[config.mk]
export PLATFORM = asap7
export DESIGN_NAME = frame_ptr_ctrl_flat
export DESIGN_NICKNAME = d
export VERILOG_FILES = /design/src/rtl/frame_pkg.sv /design/src/rtl/frame_ptr_ctrl_if.sv /design/src/rtl/fp_shift_stack.sv /design/src/rtl/frame_ptr_ctrl.sv /design/src/flat_wrapper.sv
export SDC_FILE = /design/constraint.sdc
export NUM_CORES = 1
export LEC_CHECK = 0
export BUFFER_PORTS_ARGS = -buffer_cell BUFx2_ASAP7_75t_R
export CAP_MARGIN = 20
export CORE_ASPECT_RATIO = 1.4
export CORE_UTILIZATION = 35
export CORNER = BC
export CTS_CLUSTER_SIZE = 30
export DETAILED_ROUTE_END_ITERATION = 8
export GPL_ROUTABILITY_DRIVEN = 0
export PLACE_DENSITY = 0.66
export SLEW_MARGIN = 10
export SYNTH_ARGS = -nofsm -noshare
export SYNTH_HDL_FRONTEND = slang
export SYNTH_HIERARCHICAL = 1
export SYNTH_MINIMUM_KEEP_SIZE = 0
export SYNTH_SLANG_ARGS = --single-unit
[constraint.sdc]
# times in ps, capacitances in fF
create_clock -name Clock -period 440 [get_ports Clock]
set_input_delay 88 -clock Clock [delete_from_list [all_inputs] [get_ports Clock]]
set_output_delay 88 -clock Clock [all_outputs]
set_load 2 [all_outputs]
[src/rtl/frame_pkg.sv]
// Shared constants and types for the windowed frame-pointer controller.
// Optional feature macro: FP_BOUNDS_CHECK_EN (rejects calls/returns that leave 0..15).
package frame_pkg;

    localparam int ADDR_W      = 4;
    localparam int WIN_W       = 3;
    localparam int NUM_REGS    = 16;
    localparam int WIN_SIZE    = 8;
    localparam int STACK_DEPTH = 4;
    localparam int DEPTH_W     = $clog2(STACK_DEPTH + 1);

    typedef enum logic {
        IDLE,
        MOVE
    } fp_state_t;

    typedef logic [ADDR_W-1:0]  phys_addr_t;
    typedef logic [WIN_W-1:0]   win_idx_t;
    typedef logic [DEPTH_W-1:0] depth_t;

endpackage

[src/rtl/frame_ptr_ctrl_if.sv]
// Decode-side bundle of the frame-pointer controller.
// master = decode/register-file side, slave = frame_ptr_ctrl.
interface frame_ptr_ctrl_if;
    import frame_pkg::*;

    logic       Call_Req;
    logic       Rtn_Req;
    win_idx_t   Call_Shift;
    win_idx_t   Rd_Rel;
    win_idx_t   Rs_Rel;
    win_idx_t   Rm_Rel;
    logic       Rd_Wen_In;
    logic       Rs_Wen_In;

    phys_addr_t Rd_Addr;
    phys_addr_t Rs_Addr;
    phys_addr_t Rm_Addr;
    win_idx_t   Actual_Rd;
    win_idx_t   Actual_Rs;
    win_idx_t   Actual_Rm;
    logic       Rd_Wen;
    logic       Rs_Wen;
    logic       FP_move;
    logic       FP_push_up;
    phys_addr_t New_FP;
    phys_addr_t FP;
    logic       Busy;
    depth_t     Depth;
    logic       Fault;

    modport master (
        output Call_Req, Rtn_Req, Call_Shift,
        output Rd_Rel, Rs_Rel, Rm_Rel,
        output Rd_Wen_In, Rs_Wen_In,
        input  Rd_Addr, Rs_Addr, Rm_Addr,
        input  Actual_Rd, Actual_Rs, Actual_Rm,
        input  Rd_Wen, Rs_Wen,
        input  FP_move, FP_push_up, New_FP, FP,
        input  Busy, Depth, Fault
    );

    modport slave (
        input  Call_Req, Rtn_Req, Call_Shift,
        input  Rd_Rel, Rs_Rel, Rm_Rel,
        input  Rd_Wen_In, Rs_Wen_In,
        output Rd_Addr, Rs_Addr, Rm_Addr,
        output Actual_Rd, Actual_Rs, Actual_Rm,
        output Rd_Wen, Rs_Wen,
        output FP_move, FP_push_up, New_FP, FP,
        output Busy, Depth, Fault
    );

endinterface

[src/rtl/fp_shift_stack.sv]
// LIFO of call shifts; overflowing push and underflowing pop are ignored.
module fp_shift_stack #(
    parameter int DEPTH = 4,
    parameter int W     = 3
) (
    input  logic                         clk,
    input  logic                         rst_n,
    input  logic                         push,
    input  logic                         pop,
    input  logic [W-1:0]                 din,
    output logic [W-1:0]                 top,
    output logic [$clog2(DEPTH+1)-1:0]   depth,
    output logic                         full,
    output logic                         empty
);

    localparam int DW = $clog2(DEPTH + 1);
    localparam int IW = (DEPTH > 1) ? $clog2(DEPTH) : 1;

    logic [W-1:0]  mem_q [DEPTH];
    logic [DW-1:0] depth_q;
    logic [IW-1:0] wr_idx;
    logic [IW-1:0] rd_idx;

    assign wr_idx = IW'(depth_q);
    assign rd_idx = IW'(depth_q - DW'(1));

    assign full  = (depth_q == DW'(DEPTH));
    assign empty = (depth_q == '0);
    assign depth = depth_q;
    assign top   = mem_q[rd_idx];

    always_ff @(posedge clk or negedge rst_n) begin
        if (!rst_n) begin
            depth_q <= '0;
            for (int i = 0; i < DEPTH; i++) begin
                mem_q[i] <= '0;
            end
        end else if (push && !full) begin
            mem_q[wr_idx] <= din;
            depth_q       <= depth_q + DW'(1);
        end else if (pop && !empty) begin
            depth_q <= depth_q - DW'(1);
        end
    end

endmodule

[src/rtl/frame_ptr_ctrl.sv]
// Frame pointer owner: window-relative to physical translation and CALL/RTN moves.
// FP_BOUNDS_CHECK_EN: reject moves whose window would leave registers 0..15.
module frame_ptr_ctrl
    import frame_pkg::*;
(
    input logic             Clock,
    input logic             Reset_n,
    frame_ptr_ctrl_if.slave bus
);

    localparam int EW = ADDR_W + 1;

    fp_state_t  state_q;
    phys_addr_t fp_q;
    phys_addr_t pend_q;
    phys_addr_t new_fp_q;
    win_idx_t   shift_q;
    logic       dir_q;
    logic       move_q;
    logic       busy_q;
    logic       fault_q;

    logic       st_push;
    logic       st_pop;
    logic       st_full;
    logic       st_empty;
    win_idx_t   st_top;
    depth_t     st_depth;

    logic       do_call;
    logic       do_rtn;
    logic       reject;
    logic       call_oob;
    logic       rtn_oob;
    phys_addr_t call_pend;
    phys_addr_t rtn_pend;

    assign call_pend = fp_q + phys_addr_t'(bus.Call_Shift);
    assign rtn_pend  = fp_q - phys_addr_t'(st_top);

`ifdef FP_BOUNDS_CHECK_EN
    logic [EW-1:0] call_end;
    // Last register of the new window must not wrap past 15.
    assign call_end = {1'b0, fp_q} + EW'(bus.Call_Shift) + EW'(WIN_SIZE - 1);
    assign call_oob = (call_end > EW'(NUM_REGS - 1));
    assign rtn_oob  = (fp_q < phys_addr_t'(st_top));
`else
    assign call_oob = 1'b0;
    assign rtn_oob  = 1'b0;
`endif

    always_comb begin
        do_call = 1'b0;
        do_rtn  = 1'b0;
        reject  = 1'b0;
        if (state_q == IDLE) begin
            unique case (1'b1)
                bus.Call_Req && bus.Rtn_Req: begin
                    reject = 1'b1;
                end
                bus.Call_Req && !bus.Rtn_Req: begin
                    reject  = st_full || call_oob;
                    do_call = !(st_full || call_oob);
                end
                bus.Rtn_Req && !bus.Call_Req: begin
                    reject = st_empty || rtn_oob;
                    do_rtn = !(st_empty || rtn_oob);
                end
                default: ;
            endcase
        end
    end

    always_ff @(posedge Clock or negedge Reset_n) begin
        if (!Reset_n) begin
            state_q  <= IDLE;
            fp_q     <= '0;
            pend_q   <= '0;
            new_fp_q <= '0;
            shift_q  <= '0;
            dir_q    <= 1'b0;
            move_q   <= 1'b0;
            busy_q   <= 1'b0;
            fault_q  <= 1'b0;
        end else begin
            fault_q <= reject;
            case (state_q)
                IDLE: begin
                    if (do_call || do_rtn) begin
                        state_q  <= MOVE;
                        dir_q    <= do_call;
                        shift_q  <= do_call ? bus.Call_Shift : st_top;
                        pend_q   <= do_call ? call_pend : rtn_pend;
                        new_fp_q <= do_call ? call_pend : rtn_pend;
                        move_q   <= 1'b1;
                        busy_q   <= 1'b1;
                    end
                end
                MOVE: begin
                    state_q  <= IDLE;
                    fp_q     <= pend_q;
                    new_fp_q <= pend_q;
                    move_q   <= 1'b0;
                    busy_q   <= 1'b0;
                end
                default: begin
                    state_q <= IDLE;
                end
            endcase
        end
    end

    // LIFO commits on the same edge that retires the move.
    assign st_push = (state_q == MOVE) && dir_q;
    assign st_pop  = (state_q == MOVE) && !dir_q;

    fp_shift_stack #(
        .DEPTH (STACK_DEPTH),
        .W     (WIN_W)
    ) u_stack (
        .clk   (Clock),
        .rst_n (Reset_n),
        .push  (st_push),
        .pop   (st_pop),
        .din   (shift_q),
        .top   (st_top),
        .depth (st_depth),
        .full  (st_full),
        .empty (st_empty)
    );

    assign bus.Rd_Addr    = fp_q + phys_addr_t'(bus.Rd_Rel);
    assign bus.Rs_Addr    = fp_q + phys_addr_t'(bus.Rs_Rel);
    assign bus.Rm_Addr    = fp_q + phys_addr_t'(bus.Rm_Rel);
    assign bus.Actual_Rd  = bus.Rd_Rel;
    assign bus.Actual_Rm  = bus.Rm_Rel;
    assign bus.Actual_Rs  = move_q ? shift_q : bus.Rs_Rel;
    assign bus.Rd_Wen     = bus.Rd_Wen_In;
    assign bus.Rs_Wen     = bus.Rs_Wen_In && !move_q;
    assign bus.FP_move    = move_q;
    assign bus.FP_push_up = dir_q;
    assign bus.New_FP     = new_fp_q;
    assign bus.FP         = fp_q;
    assign bus.Busy       = busy_q;
    assign bus.Depth      = st_depth;
    assign bus.Fault      = fault_q;

endmodule

[src/flat_wrapper.sv]
// flat-port wrapper written by rule: the top's interface ports become plain ports
module frame_ptr_ctrl_flat import frame_pkg::*;
  (Clock, Reset_n, bus_Call_Req, bus_Rtn_Req, bus_Call_Shift, bus_Rd_Rel, bus_Rs_Rel, bus_Rm_Rel, bus_Rd_Wen_In, bus_Rs_Wen_In, bus_Rd_Addr, bus_Rs_Addr, bus_Rm_Addr, bus_Actual_Rd, bus_Actual_Rs, bus_Actual_Rm, bus_Rd_Wen, bus_Rs_Wen, bus_FP_move, bus_FP_push_up, bus_New_FP, bus_FP, bus_Busy, bus_Depth, bus_Fault);
  frame_ptr_ctrl_if bus_i ();
  input logic Clock;
  input logic Reset_n;
  input wire logic [$bits(bus_i.Call_Req)-1:0] bus_Call_Req;
  input wire logic [$bits(bus_i.Rtn_Req)-1:0] bus_Rtn_Req;
  input wire logic [$bits(bus_i.Call_Shift)-1:0] bus_Call_Shift;
  input wire logic [$bits(bus_i.Rd_Rel)-1:0] bus_Rd_Rel;
  input wire logic [$bits(bus_i.Rs_Rel)-1:0] bus_Rs_Rel;
  input wire logic [$bits(bus_i.Rm_Rel)-1:0] bus_Rm_Rel;
  input wire logic [$bits(bus_i.Rd_Wen_In)-1:0] bus_Rd_Wen_In;
  input wire logic [$bits(bus_i.Rs_Wen_In)-1:0] bus_Rs_Wen_In;
  output wire logic [$bits(bus_i.Rd_Addr)-1:0] bus_Rd_Addr;
  output wire logic [$bits(bus_i.Rs_Addr)-1:0] bus_Rs_Addr;
  output wire logic [$bits(bus_i.Rm_Addr)-1:0] bus_Rm_Addr;
  output wire logic [$bits(bus_i.Actual_Rd)-1:0] bus_Actual_Rd;
  output wire logic [$bits(bus_i.Actual_Rs)-1:0] bus_Actual_Rs;
  output wire logic [$bits(bus_i.Actual_Rm)-1:0] bus_Actual_Rm;
  output wire logic [$bits(bus_i.Rd_Wen)-1:0] bus_Rd_Wen;
  output wire logic [$bits(bus_i.Rs_Wen)-1:0] bus_Rs_Wen;
  output wire logic [$bits(bus_i.FP_move)-1:0] bus_FP_move;
  output wire logic [$bits(bus_i.FP_push_up)-1:0] bus_FP_push_up;
  output wire logic [$bits(bus_i.New_FP)-1:0] bus_New_FP;
  output wire logic [$bits(bus_i.FP)-1:0] bus_FP;
  output wire logic [$bits(bus_i.Busy)-1:0] bus_Busy;
  output wire logic [$bits(bus_i.Depth)-1:0] bus_Depth;
  output wire logic [$bits(bus_i.Fault)-1:0] bus_Fault;
  assign bus_i.Call_Req = bus_Call_Req;
  assign bus_i.Rtn_Req = bus_Rtn_Req;
  assign bus_i.Call_Shift = bus_Call_Shift;
  assign bus_i.Rd_Rel = bus_Rd_Rel;
  assign bus_i.Rs_Rel = bus_Rs_Rel;
  assign bus_i.Rm_Rel = bus_Rm_Rel;
  assign bus_i.Rd_Wen_In = bus_Rd_Wen_In;
  assign bus_i.Rs_Wen_In = bus_Rs_Wen_In;
  assign bus_Rd_Addr = bus_i.Rd_Addr;
  assign bus_Rs_Addr = bus_i.Rs_Addr;
  assign bus_Rm_Addr = bus_i.Rm_Addr;
  assign bus_Actual_Rd = bus_i.Actual_Rd;
  assign bus_Actual_Rs = bus_i.Actual_Rs;
  assign bus_Actual_Rm = bus_i.Actual_Rm;
  assign bus_Rd_Wen = bus_i.Rd_Wen;
  assign bus_Rs_Wen = bus_i.Rs_Wen;
  assign bus_FP_move = bus_i.FP_move;
  assign bus_FP_push_up = bus_i.FP_push_up;
  assign bus_New_FP = bus_i.New_FP;
  assign bus_FP = bus_i.FP;
  assign bus_Busy = bus_i.Busy;
  assign bus_Depth = bus_i.Depth;
  assign bus_Fault = bus_i.Fault;
  frame_ptr_ctrl u_core (.Clock(Clock), .Reset_n(Reset_n), .bus(bus_i));
endmodule
# --- Word level (Yosys, flattened, before mapping) ---
# Cells that the tools add are included.
classes:
  addsub: 7
  n_lt_le_gt_ge: 3
  n_eq_ne: 2
  n_mux: 23
  n_bitwise: 3
  reduce_logical: 19
op_table:
  columns: ["op", "n"]
  rows:
  - ["$mux W3", 7]
  - ["$add A4 B3 Y4", 4]
  - ["$bwmux W12", 1]
  - ["$logic_and A1 B1 Y1", 9]
  - ["$mux W4", 2]
  - ["$pmux W4 S2", 1]
  - ["$mux W1", 7]
  - ["$bmux W3 S2", 1]
  - ["$demux W3 S2", 1]
  - ["$ge A3 B3 Y1 const B", 2]
  - ["$logic_not A1 Y1", 6]
  - ["$not A2 Y3", 2]
  - ["$pmux W1 S2", 2]
  - ["$sub A4 B3 Y4", 1]
  - ["$add A3 B1 Y3 const B", 1]
  - ["$eq A3 B3 Y1 const B", 1]
  - ["$logic_not A3 Y1", 1]
  - ["$lt A3 B1 Y1 const B", 1]
  - ["$pmux W1 S3", 1]
  - ["$sub A3 B1 Y3 const B", 1]
  - ["$ne A2 B2 Y1 const B", 1]
  - ["$reduce_and A2 Y1", 1]
  - ["$reduce_bool A2 Y1", 1]
  - ["$logic_or A1 B1 Y1", 1]
  - ["$not A1 Y1", 1]
word_totals:
  ff_bits: 34
  in_bits: 18
  out_inout_bits: 38
  elab_cells: 70

# --- Longest topological paths before layout ---
# Gate-level depths: netlist of the first run.
depth:
  depth_word: 9
  ltp_mapped: 13
  mapped_depth_nobuf: 11

# --- Modules after synthesis ---
# Netlist of the first run, hierarchy kept.
modules_own_cells:
  columns: ["module", "n_inst", "cells_each", "area_per_inst_um2", "seq_area_each_um2"]
  rows:
  - ["frame_ptr_ctrl", 1, 150, 19.975, 7.203]
  - ["fp_shift_stack", 1, 95, 13.282, 5.686]

# --- Worst setup path before layout of the first run ---
# OpenSTA, ideal clock, no wires.
synth_timing:
  kind: "register -> register"
  from: "reg u_core.u_stack.depth_q[0], in the netlist u_core/u_stack/depth[0]"
  to: "reg u_core.new_fp_q[2], in the netlist u_core/bus.New_FP[2]"
  setup_time_ps: 15.2
  arrival_time_ps: 275.2
  slack_ps: 149.6
  stages_incl_launch_ff: 14
  synth_period_minus_slack_ps: 290.4
  path_cell_list: "DFFASRHQNx1 BUFx6f INVx4 BUFx12f OA211x2 AO21x2 XOR2x2 AOI21x1 FAx1 XNOR2x2 XNOR2x2 NAND2x1 OA211x2 AOI21x1"
synth_via:
  elab_chain_len: 9
  word_cells_on_any_way: 19
synth_rtl:
  columns: ["item", "line", "text"]
  rows:
  - ["start: declaration", "fp_shift_stack.sv:21", "logic [DW-1:0] depth_q;"]
  - ["start signal: assignment", "fp_shift_stack.sv:41", "depth_q <= depth_q + DW'(1);"]
  - ["start signal: assignment", "fp_shift_stack.sv:43", "depth_q <= depth_q - DW'(1);"]
  - ["$sub A3 B1 Y3", null, null]
  - ["$not A2 Y3 (not written as such)", "fp_shift_stack.sv:31", "assign top = mem_q[rd_idx];"]
  - ["$bmux W3 S2", "fp_shift_stack.sv:31", null]
  - ["$mux W3 (not written as such) (2 in a row)", "fp_shift_stack.sv:31", null]
  - ["via u_core.st_top[0]", "frame_ptr_ctrl.sv:27", "win_idx_t st_top;"]
  - ["$sub A4 B3 Y4", "frame_ptr_ctrl.sv:39", "assign rtn_pend = fp_q - phys_addr_t'(st_top);"]
  - ["$mux W4", "frame_ptr_ctrl.sv:94", "new_fp_q <= do_call ? call_pend : rtn_pend;"]
  - ["$mux W4", "frame_ptr_ctrl.sv:89", "if (do_call || do_rtn) begin"]
  - ["$pmux W4 S2", "frame_ptr_ctrl.sv:87", "case (state_q)"]
  - ["end signal: assignment", "frame_ptr_ctrl.sv:94", null]
  - ["end signal: assignment", "frame_ptr_ctrl.sv:102", "new_fp_q <= pend_q;"]
  - ["end: declaration", "frame_ptr_ctrl.sv:16", "phys_addr_t new_fp_q;"]
# The timed path passes the listed nets, and every way through them passes these cells. The select of a mux whose other input is x is not followed.
# A chain may end at the register's enable or synchronous reset.

# --- Worst setup path in the final report of the first run ---
# Ends and elaborated chain as after synthesis.

==> flow_summary.ini, run 1 <==
[outcome]
outcome = finished, final reports clean

[grt]
first_global_vias = 2379
grt_overflow = 0
grt_start_max_net_pins = 35
grt_pass1_wl_um = 1120
grt_use_total = 0.0642

[synth]
synth_compound_area_frac = 0.200
ys_seq_area_frac = 0.388
synthXorXnorAreaFrac = 0.0583
synth_comb_area_leader = compound AO/OA/AOI/OAI gates
yosysUniqueCellTypes = 38
synthAdderAreaFrac = 0.0509
yosysWarningCount = 34
syn_area_sq_um = 33.3
ys_ff_latch = 34
synth_top_area_share = 0.388
synth_simple_gate_area_frac = 0.185
syn_avg_cell_area_sq_um = 0.136
synth_area_leaders = DFFASRHQNx1 (39%), AO21x1 (6.3%), XNOR2x2 (4.8%)
synthCells = 245
yosysTopAreaCell = DFFASRHQNx1

[floorplan]
start_util = 0.357
dieHeight_um = 13.5
io_pins = 56
coreArea_sq_um = 93.1
die_w_um = 10.2
fp.dieArea_sq_um = 139
row_count = 42

[min_path]
min_path_type = reg -> reg

[sta]
tns_ps = 0
slew_headroom = 0.623
hold_viol = 0
tightest_slew_ps = 121
drv_slew = 0
rsz0062_at_grt = false
setup_viol = 0
min_period_ps = 337
fmax_mhz = 2970
fin_crit_sh = 0.766
clock_skew_ps = 2.45

[placement]
dp_cells = 397
port-buffer-count = 53
dp_hpwl_um = 539
place_area_sq_um = 39.2

[routing]
totalWireLength_um = 681
vias = 2380
drcViolationCount = 0
first_pass_iters = 3
drt_iter0_drc = 61
wl_per_cell_um = 1.69
ant_nets = 0
vias_per_cell = 5.89

[clock_network]
root_buffer = BUFx4
clk_latency_ps = 41
cts_resized = 0
htree_levels = 2
postCtsHoldBufs = 0
clk_pin_slew_worst_paths_ps = 16
tritoncts = done
cts_sinks = 34
postCtsSetupRepairBufs = 0
cts_buffer_depth = 2
numCtsBuffers = 5

[finish]
fin_area_sq_um = 40.2
post-route-util = 0.432
layout_common_cells = BUFx2 (53), INVx1 (36), DFFASRHQNx1 (34), TIEHIx1 (34), AO21x1 (24)
fillCellCount = 499
area_growth_pct = 21.0
layout-drive-gt1-share = 0.428
diodes = 0
finalNonFillerCells = 404
layout.nets = 345
mostFrequentLayoutCell = BUFx2

[power_and_ir_drop]
p_leak_nw = 20.5
power_density_nw_per_um2 = 23000
switching_share = 0.403
ir_worst_vdd_v = 0.00358
p_switching_mw = 0.373
clkPwrFrac = 0.105
seqPwrFrac = 0.273
comb_power_share = 0.622
p_int_mw = 0.552

[setup_path]
crit_path_start_kind = flop
crit_type = reg -> reg
end_kind = flop
arrival_ps = 364
crit_required_ps = 468
crit_path_max_fanout = 17

[run]
drv_cap = 0
critical path, cell delays in order, from the launching register on:
cell	delay, ps
DFFASRHQNx1	83
INVx4	21
OA211x2	35
AO21x2	24
XOR2x2	27
AOI21x1	11
FAx1	21
XNOR2x2	29
XNOR2x2	21
NAND2x1	9
OA211x2	29
AOI21x1	10
per-stage QoR:
step	hold WS [ps]	total power [mW]	worst slack, ps
2_1_floorplan	41.6	0.740	150
3_3_place_gp	43.1	0.828	112
3_5_place_dp	43.5	0.833	108
4_1_cts	43.5	0.930	105
5_1_grt	45.0	0.959	93.6
6_report	44.3	0.925	103
cells by family (layout without fill, tap and decap cells):
group / Yosys count / in the layout
simple gates: 64 / 64
flops: 34 / 34
other cells: 2 / 34
fa+ha+maj: 9 / 9
xor+xnor: 12 / 12
compound gates: 64 / 64
buf+inv: 60 / 103
registers in the layout, indices dropped and copies added (netlist names):
register / flops
u_core/bus.FP: 4
u_core/shift_q: 3
u_core/state_q: 1
u_core/u_stack/depth: 3
u_core/u_stack/mem_q: 12
u_core/bus.Busy: 1
u_core/bus.Fault: 1
u_core/pend_q: 4
u_core/bus.FP_push_up: 1
u_core/bus.New_FP: 4
synth_stat cells:
cell type	instances
AND2x2	14
AND2x4	1
AND3x1	9
AND4x1	2
AND4x2	7
AO21x1	24
AO21x2	6
AO221x1	1
AO221x2	1
AO22x1	1
AOI21x1	5
AOI221x1	1
BUFx12f	1
BUFx2	12
BUFx3	2
BUFx6f	4
DFFASRHQNx1	34
FAx1	7
INVx1	36
INVx2	2
INVx4	3
MAJx2	2
NAND2x1	11
NAND2x2	2
NOR2x1	9
NOR2x2	1
OA211x2	7
OA21x2	15
OA33x2	1
OAI21x1	2
OR2x2	1
OR2x4	1
OR3x1	3
OR4x1	3
TIEHIx1	2
XNOR2x1	1
XNOR2x2	10
XOR2x2	1
layer usage:
layer,vias up,global-route usage,wire length (um)
M1,890,-,-
M5,0,0.0246,32
M6,0,0,0
M7,-,0,0
M2,1313,0.119,217
M3,136,0.145,385
M4,41,0.0213,45
worst paths after layout:
kind | to | startpoint | cells after the start | slack, ps
min | u_core/pend_q[2] | u_core/pend_q[2] | 1 | 44
max in group asynchronous | u_core/u_stack/mem_q[7] | Reset_n | 1 | 351
min in group asynchronous | u_core/u_stack/mem_q[11] | Reset_n | 1 | 64
max reg2reg | u_core/bus.New_FP[2] | u_core/u_stack/depth[0] | 11 | 103
min reg2reg | u_core/pend_q[2] | u_core/pend_q[2] | 1 | 44
max | u_core/bus.New_FP[2] | u_core/u_stack/depth[0] | 11 | 103
layout make-up:
type,count,area [sq um],share of cell area
tie cells,34,1.49,0.0370
inverters,41,1.95,0.0486
well taps,84,2.45,0.0609
multi-input cells,149,16.4,0.408
clock buffers,7,0.977,0.0243
flip-flops and latches,34,12.9,0.320
repair buffers,55,4.04,0.100
power groups by stage:
stage                     combinational (mW)  clock [mW]  sequential [mW]
after floorplan                        0.513           0            0.227
after global placement                 0.573           0            0.256
after detailed placement               0.576           0            0.256
after CTS                              0.578      0.0980            0.253
after global routing                   0.600       0.102            0.258
final                                  0.575      0.0969            0.253
Power figures use the tool's default switching activity.
==> run 2, diff against run 1 <==
ABC_AREA = 1   (was unset)
clock period = 345 ps   (was 440 ps; I/O delays follow)
==> run 2 against run 1 <==
Total power grew 16%. Critical endpoint is now bus_Rm_Addr[3]. Setup slack worse by 67 ps. Clock skew increased by 0.42 ps. Wire length shrank 7.0%. Non-clock buffer count decreased by 1. Register-to-register slack worse by 62 ps. Design area is 2.6% higher.
==> flow_summary.ini, run 2 <==
[finish]
diodes = 0
post-route-util = 0.441
mostFrequentLayoutCell = BUFx2
layout.nets = 353
layout-drive-gt1-share = 0.325
fillCellCount = 508
largest_reg_flops = 12
layout_common_cells = BUFx2 (54), INVx1 (38), DFFASRHQNx1 (34), TIEHIx1 (34), NOR2x1 (29)
top_register = u_core/u_stack/mem_q
area_growth_pct = 21.3

[sta]
rsz0062_at_grt = false
slew_headroom = 0.651
setup_viol = 0
holdWs_ps = 38.2
setup_slack_ps = 35.9
tightest_slew_ps = 112
hold_viol = 0
tns_ps = 0
fin_crit_sh = 0.896
drv_slew = 0
fmax_mhz = 3240
clock_skew_ps = 2.87
min_period_ps = 309

[placement]
port-buffer-count = 53
dp_hpwl_um = 521
preCtsSetupSlack_ps = 46.1

[synth]
syn_avg_cell_area_sq_um = 0.135
ys_ff_latch = 34
syn_area_sq_um = 34.0
synth-async-reset-ratio = 1.00
yosysWarningCount = 34
yosysUniqueCellTypes = 36
yosysTopAreaCell = DFFASRHQNx1
yosys-top-cells-count = INVx1 (38), DFFASRHQNx1 (34), NOR2x1 (29), AO21x1 (22), OAI21x1 (17)
synth_area_leaders = DFFASRHQNx1 (38%), NOR2x1 (7.5%), OAI21x1 (5.8%)
synth_most_common_cell = INVx1
ys_seq_area_frac = 0.379
ys.flop_type = DFFASRHQNx1
synthCells = 252
synth_top_area_share = 0.379

[power_and_ir_drop]
power_mw = 1.08
switching_share = 0.450
p_int_mw = 0.592
power_density_nw_per_um2 = 26100
comb_power_share = 0.612
ir_worst_vdd_v = 0.00541
seqPwrFrac = 0.275
p_switching_mw = 0.484
clkPwrFrac = 0.112
p_leak_nw = 20.5

[clock_network]
numCtsBuffers = 5
root_buffer = BUFx4
cts_resized = 0
clk_latency_ps = 42
clk_pin_slew_worst_paths_ps = 17
htree_levels = 2
postCtsSetupRepairBufs = 0
postCtsHoldBufs = 0
cts_sinks = 34
tritoncts = done
cts_buffer_depth = 2

[routing]
first_pass_iters = 4
drt-m2-wl_um = 236
top_layer_used = M5
wl_m3_um = 334
vias_per_cell = 5.40
drt_iter0_drc = 49
totalWireLength_um = 633
ant_nets = 0
vias = 2232
drcViolationCount = 0
dr_wl_m4_um = 42
wl_per_cell_um = 1.53

[floorplan]
dieHeight_um = 13.7
coreArea_sq_um = 93.7
die_w_um = 10.3
start_util = 0.363
fp.dieArea_sq_um = 141
row_count = 42
io_pins = 56

[setup_path]
max_stage_delay_ps = 59
crit_path_frequent_cell = FAx1
critical_path.cell_chain = INVx1 > FAx1 > FAx1 > XNOR2x2 > BUFx2
crit_type = reg -> out
end_kind = primary output
worst-path-buf-inv = 2
crit_path_start_kind = flop
critPathTopFamily = flip-flops
arrival_ps = 240
crit_path_max_fanout = 5
slowest_stage = DFFASRHQNx1
crit_required_ps = 276

[grt]
grt_overflow = 0
first_global_vias = 2082
grt_use_total = 0.0575
grt_pass1_wl_um = 1030
grt_start_max_net_pins = 35

[min_path]
min_path_type = reg -> reg

[outcome]
outcome = finished, final reports clean

[run]
drv_cap = 0
[run 2: metal layers]
metal | global-route usage | vias to the layer above
M1 | - | 871
M2 | 0.118 | 1238
M3 | 0.125 | 101
M4 | 0.0186 | 22
M5 | 0.0178 | 0
M6 | 0 | 0
M7 | 0 | -
[run 2: final timing paths]
path / slack, ps / cells past startpoint / from / to
max: 36 / 5 / u_core/bus.FP[1] / bus_Rm_Addr[3]
min: 38 / 1 / u_core/u_stack/mem_q[10] / u_core/u_stack/mem_q[10]
max reg2reg: 41 / 9 / u_core/u_stack/depth[0] / u_core/bus.New_FP[1]
min reg2reg: 38 / 1 / u_core/u_stack/mem_q[10] / u_core/u_stack/mem_q[10]
max in group asynchronous: 277 / 1 / Reset_n / u_core/u_stack/mem_q[2]
min in group asynchronous: 45 / 1 / Reset_n / u_core/u_stack/depth[0]
[run 2: area by class of cell]
type	instances	area [sq um]	share of cell area
Inverter	46	2.19	0.0530
Sequential cell	34	12.9	0.312
Clock buffer	8	0.991	0.0240
Multi-Input combinational cell	153	17.3	0.420
Tap cell	84	2.45	0.0593
Timing Repair Buffer	54	3.95	0.0957
Tie cell	34	1.49	0.0360
[run 2: stage by stage]
stage	instances	area (sq um)
6_report	413	41.3
5_1_grt	413	41.3
4_1_cts	413	41.3
3_5_place_dp	405	40.3
3_3_place_gp	405	40.3
2_1_floorplan	284	35.4
[run 2: cells by family after synthesis]
| family | Yosys count | share of synthesized area |
|---|---|---|
| xor+xnor | 12 | 0.0574 |
| compound gates | 57 | 0.182 |
| buf+inv | 63 | 0.110 |
| flops | 34 | 0.379 |
| other cells | 2 | 0.00257 |
| fa+ha+maj | 7 | 0.0420 |
| simple gates | 77 | 0.227 |
[run 2: power groups by stage]
stage | Sequential [mW] | Combinational (mW) | Clock (mW)
3_5_place_dp | 0.301 | 0.665 | 0
4_1_cts | 0.297 | 0.666 | 0.123
6_report | 0.296 | 0.659 | 0.121
3_3_place_gp | 0.300 | 0.659 | 0
2_1_floorplan | 0.269 | 0.589 | 0
5_1_grt | 0.302 | 0.692 | 0.128
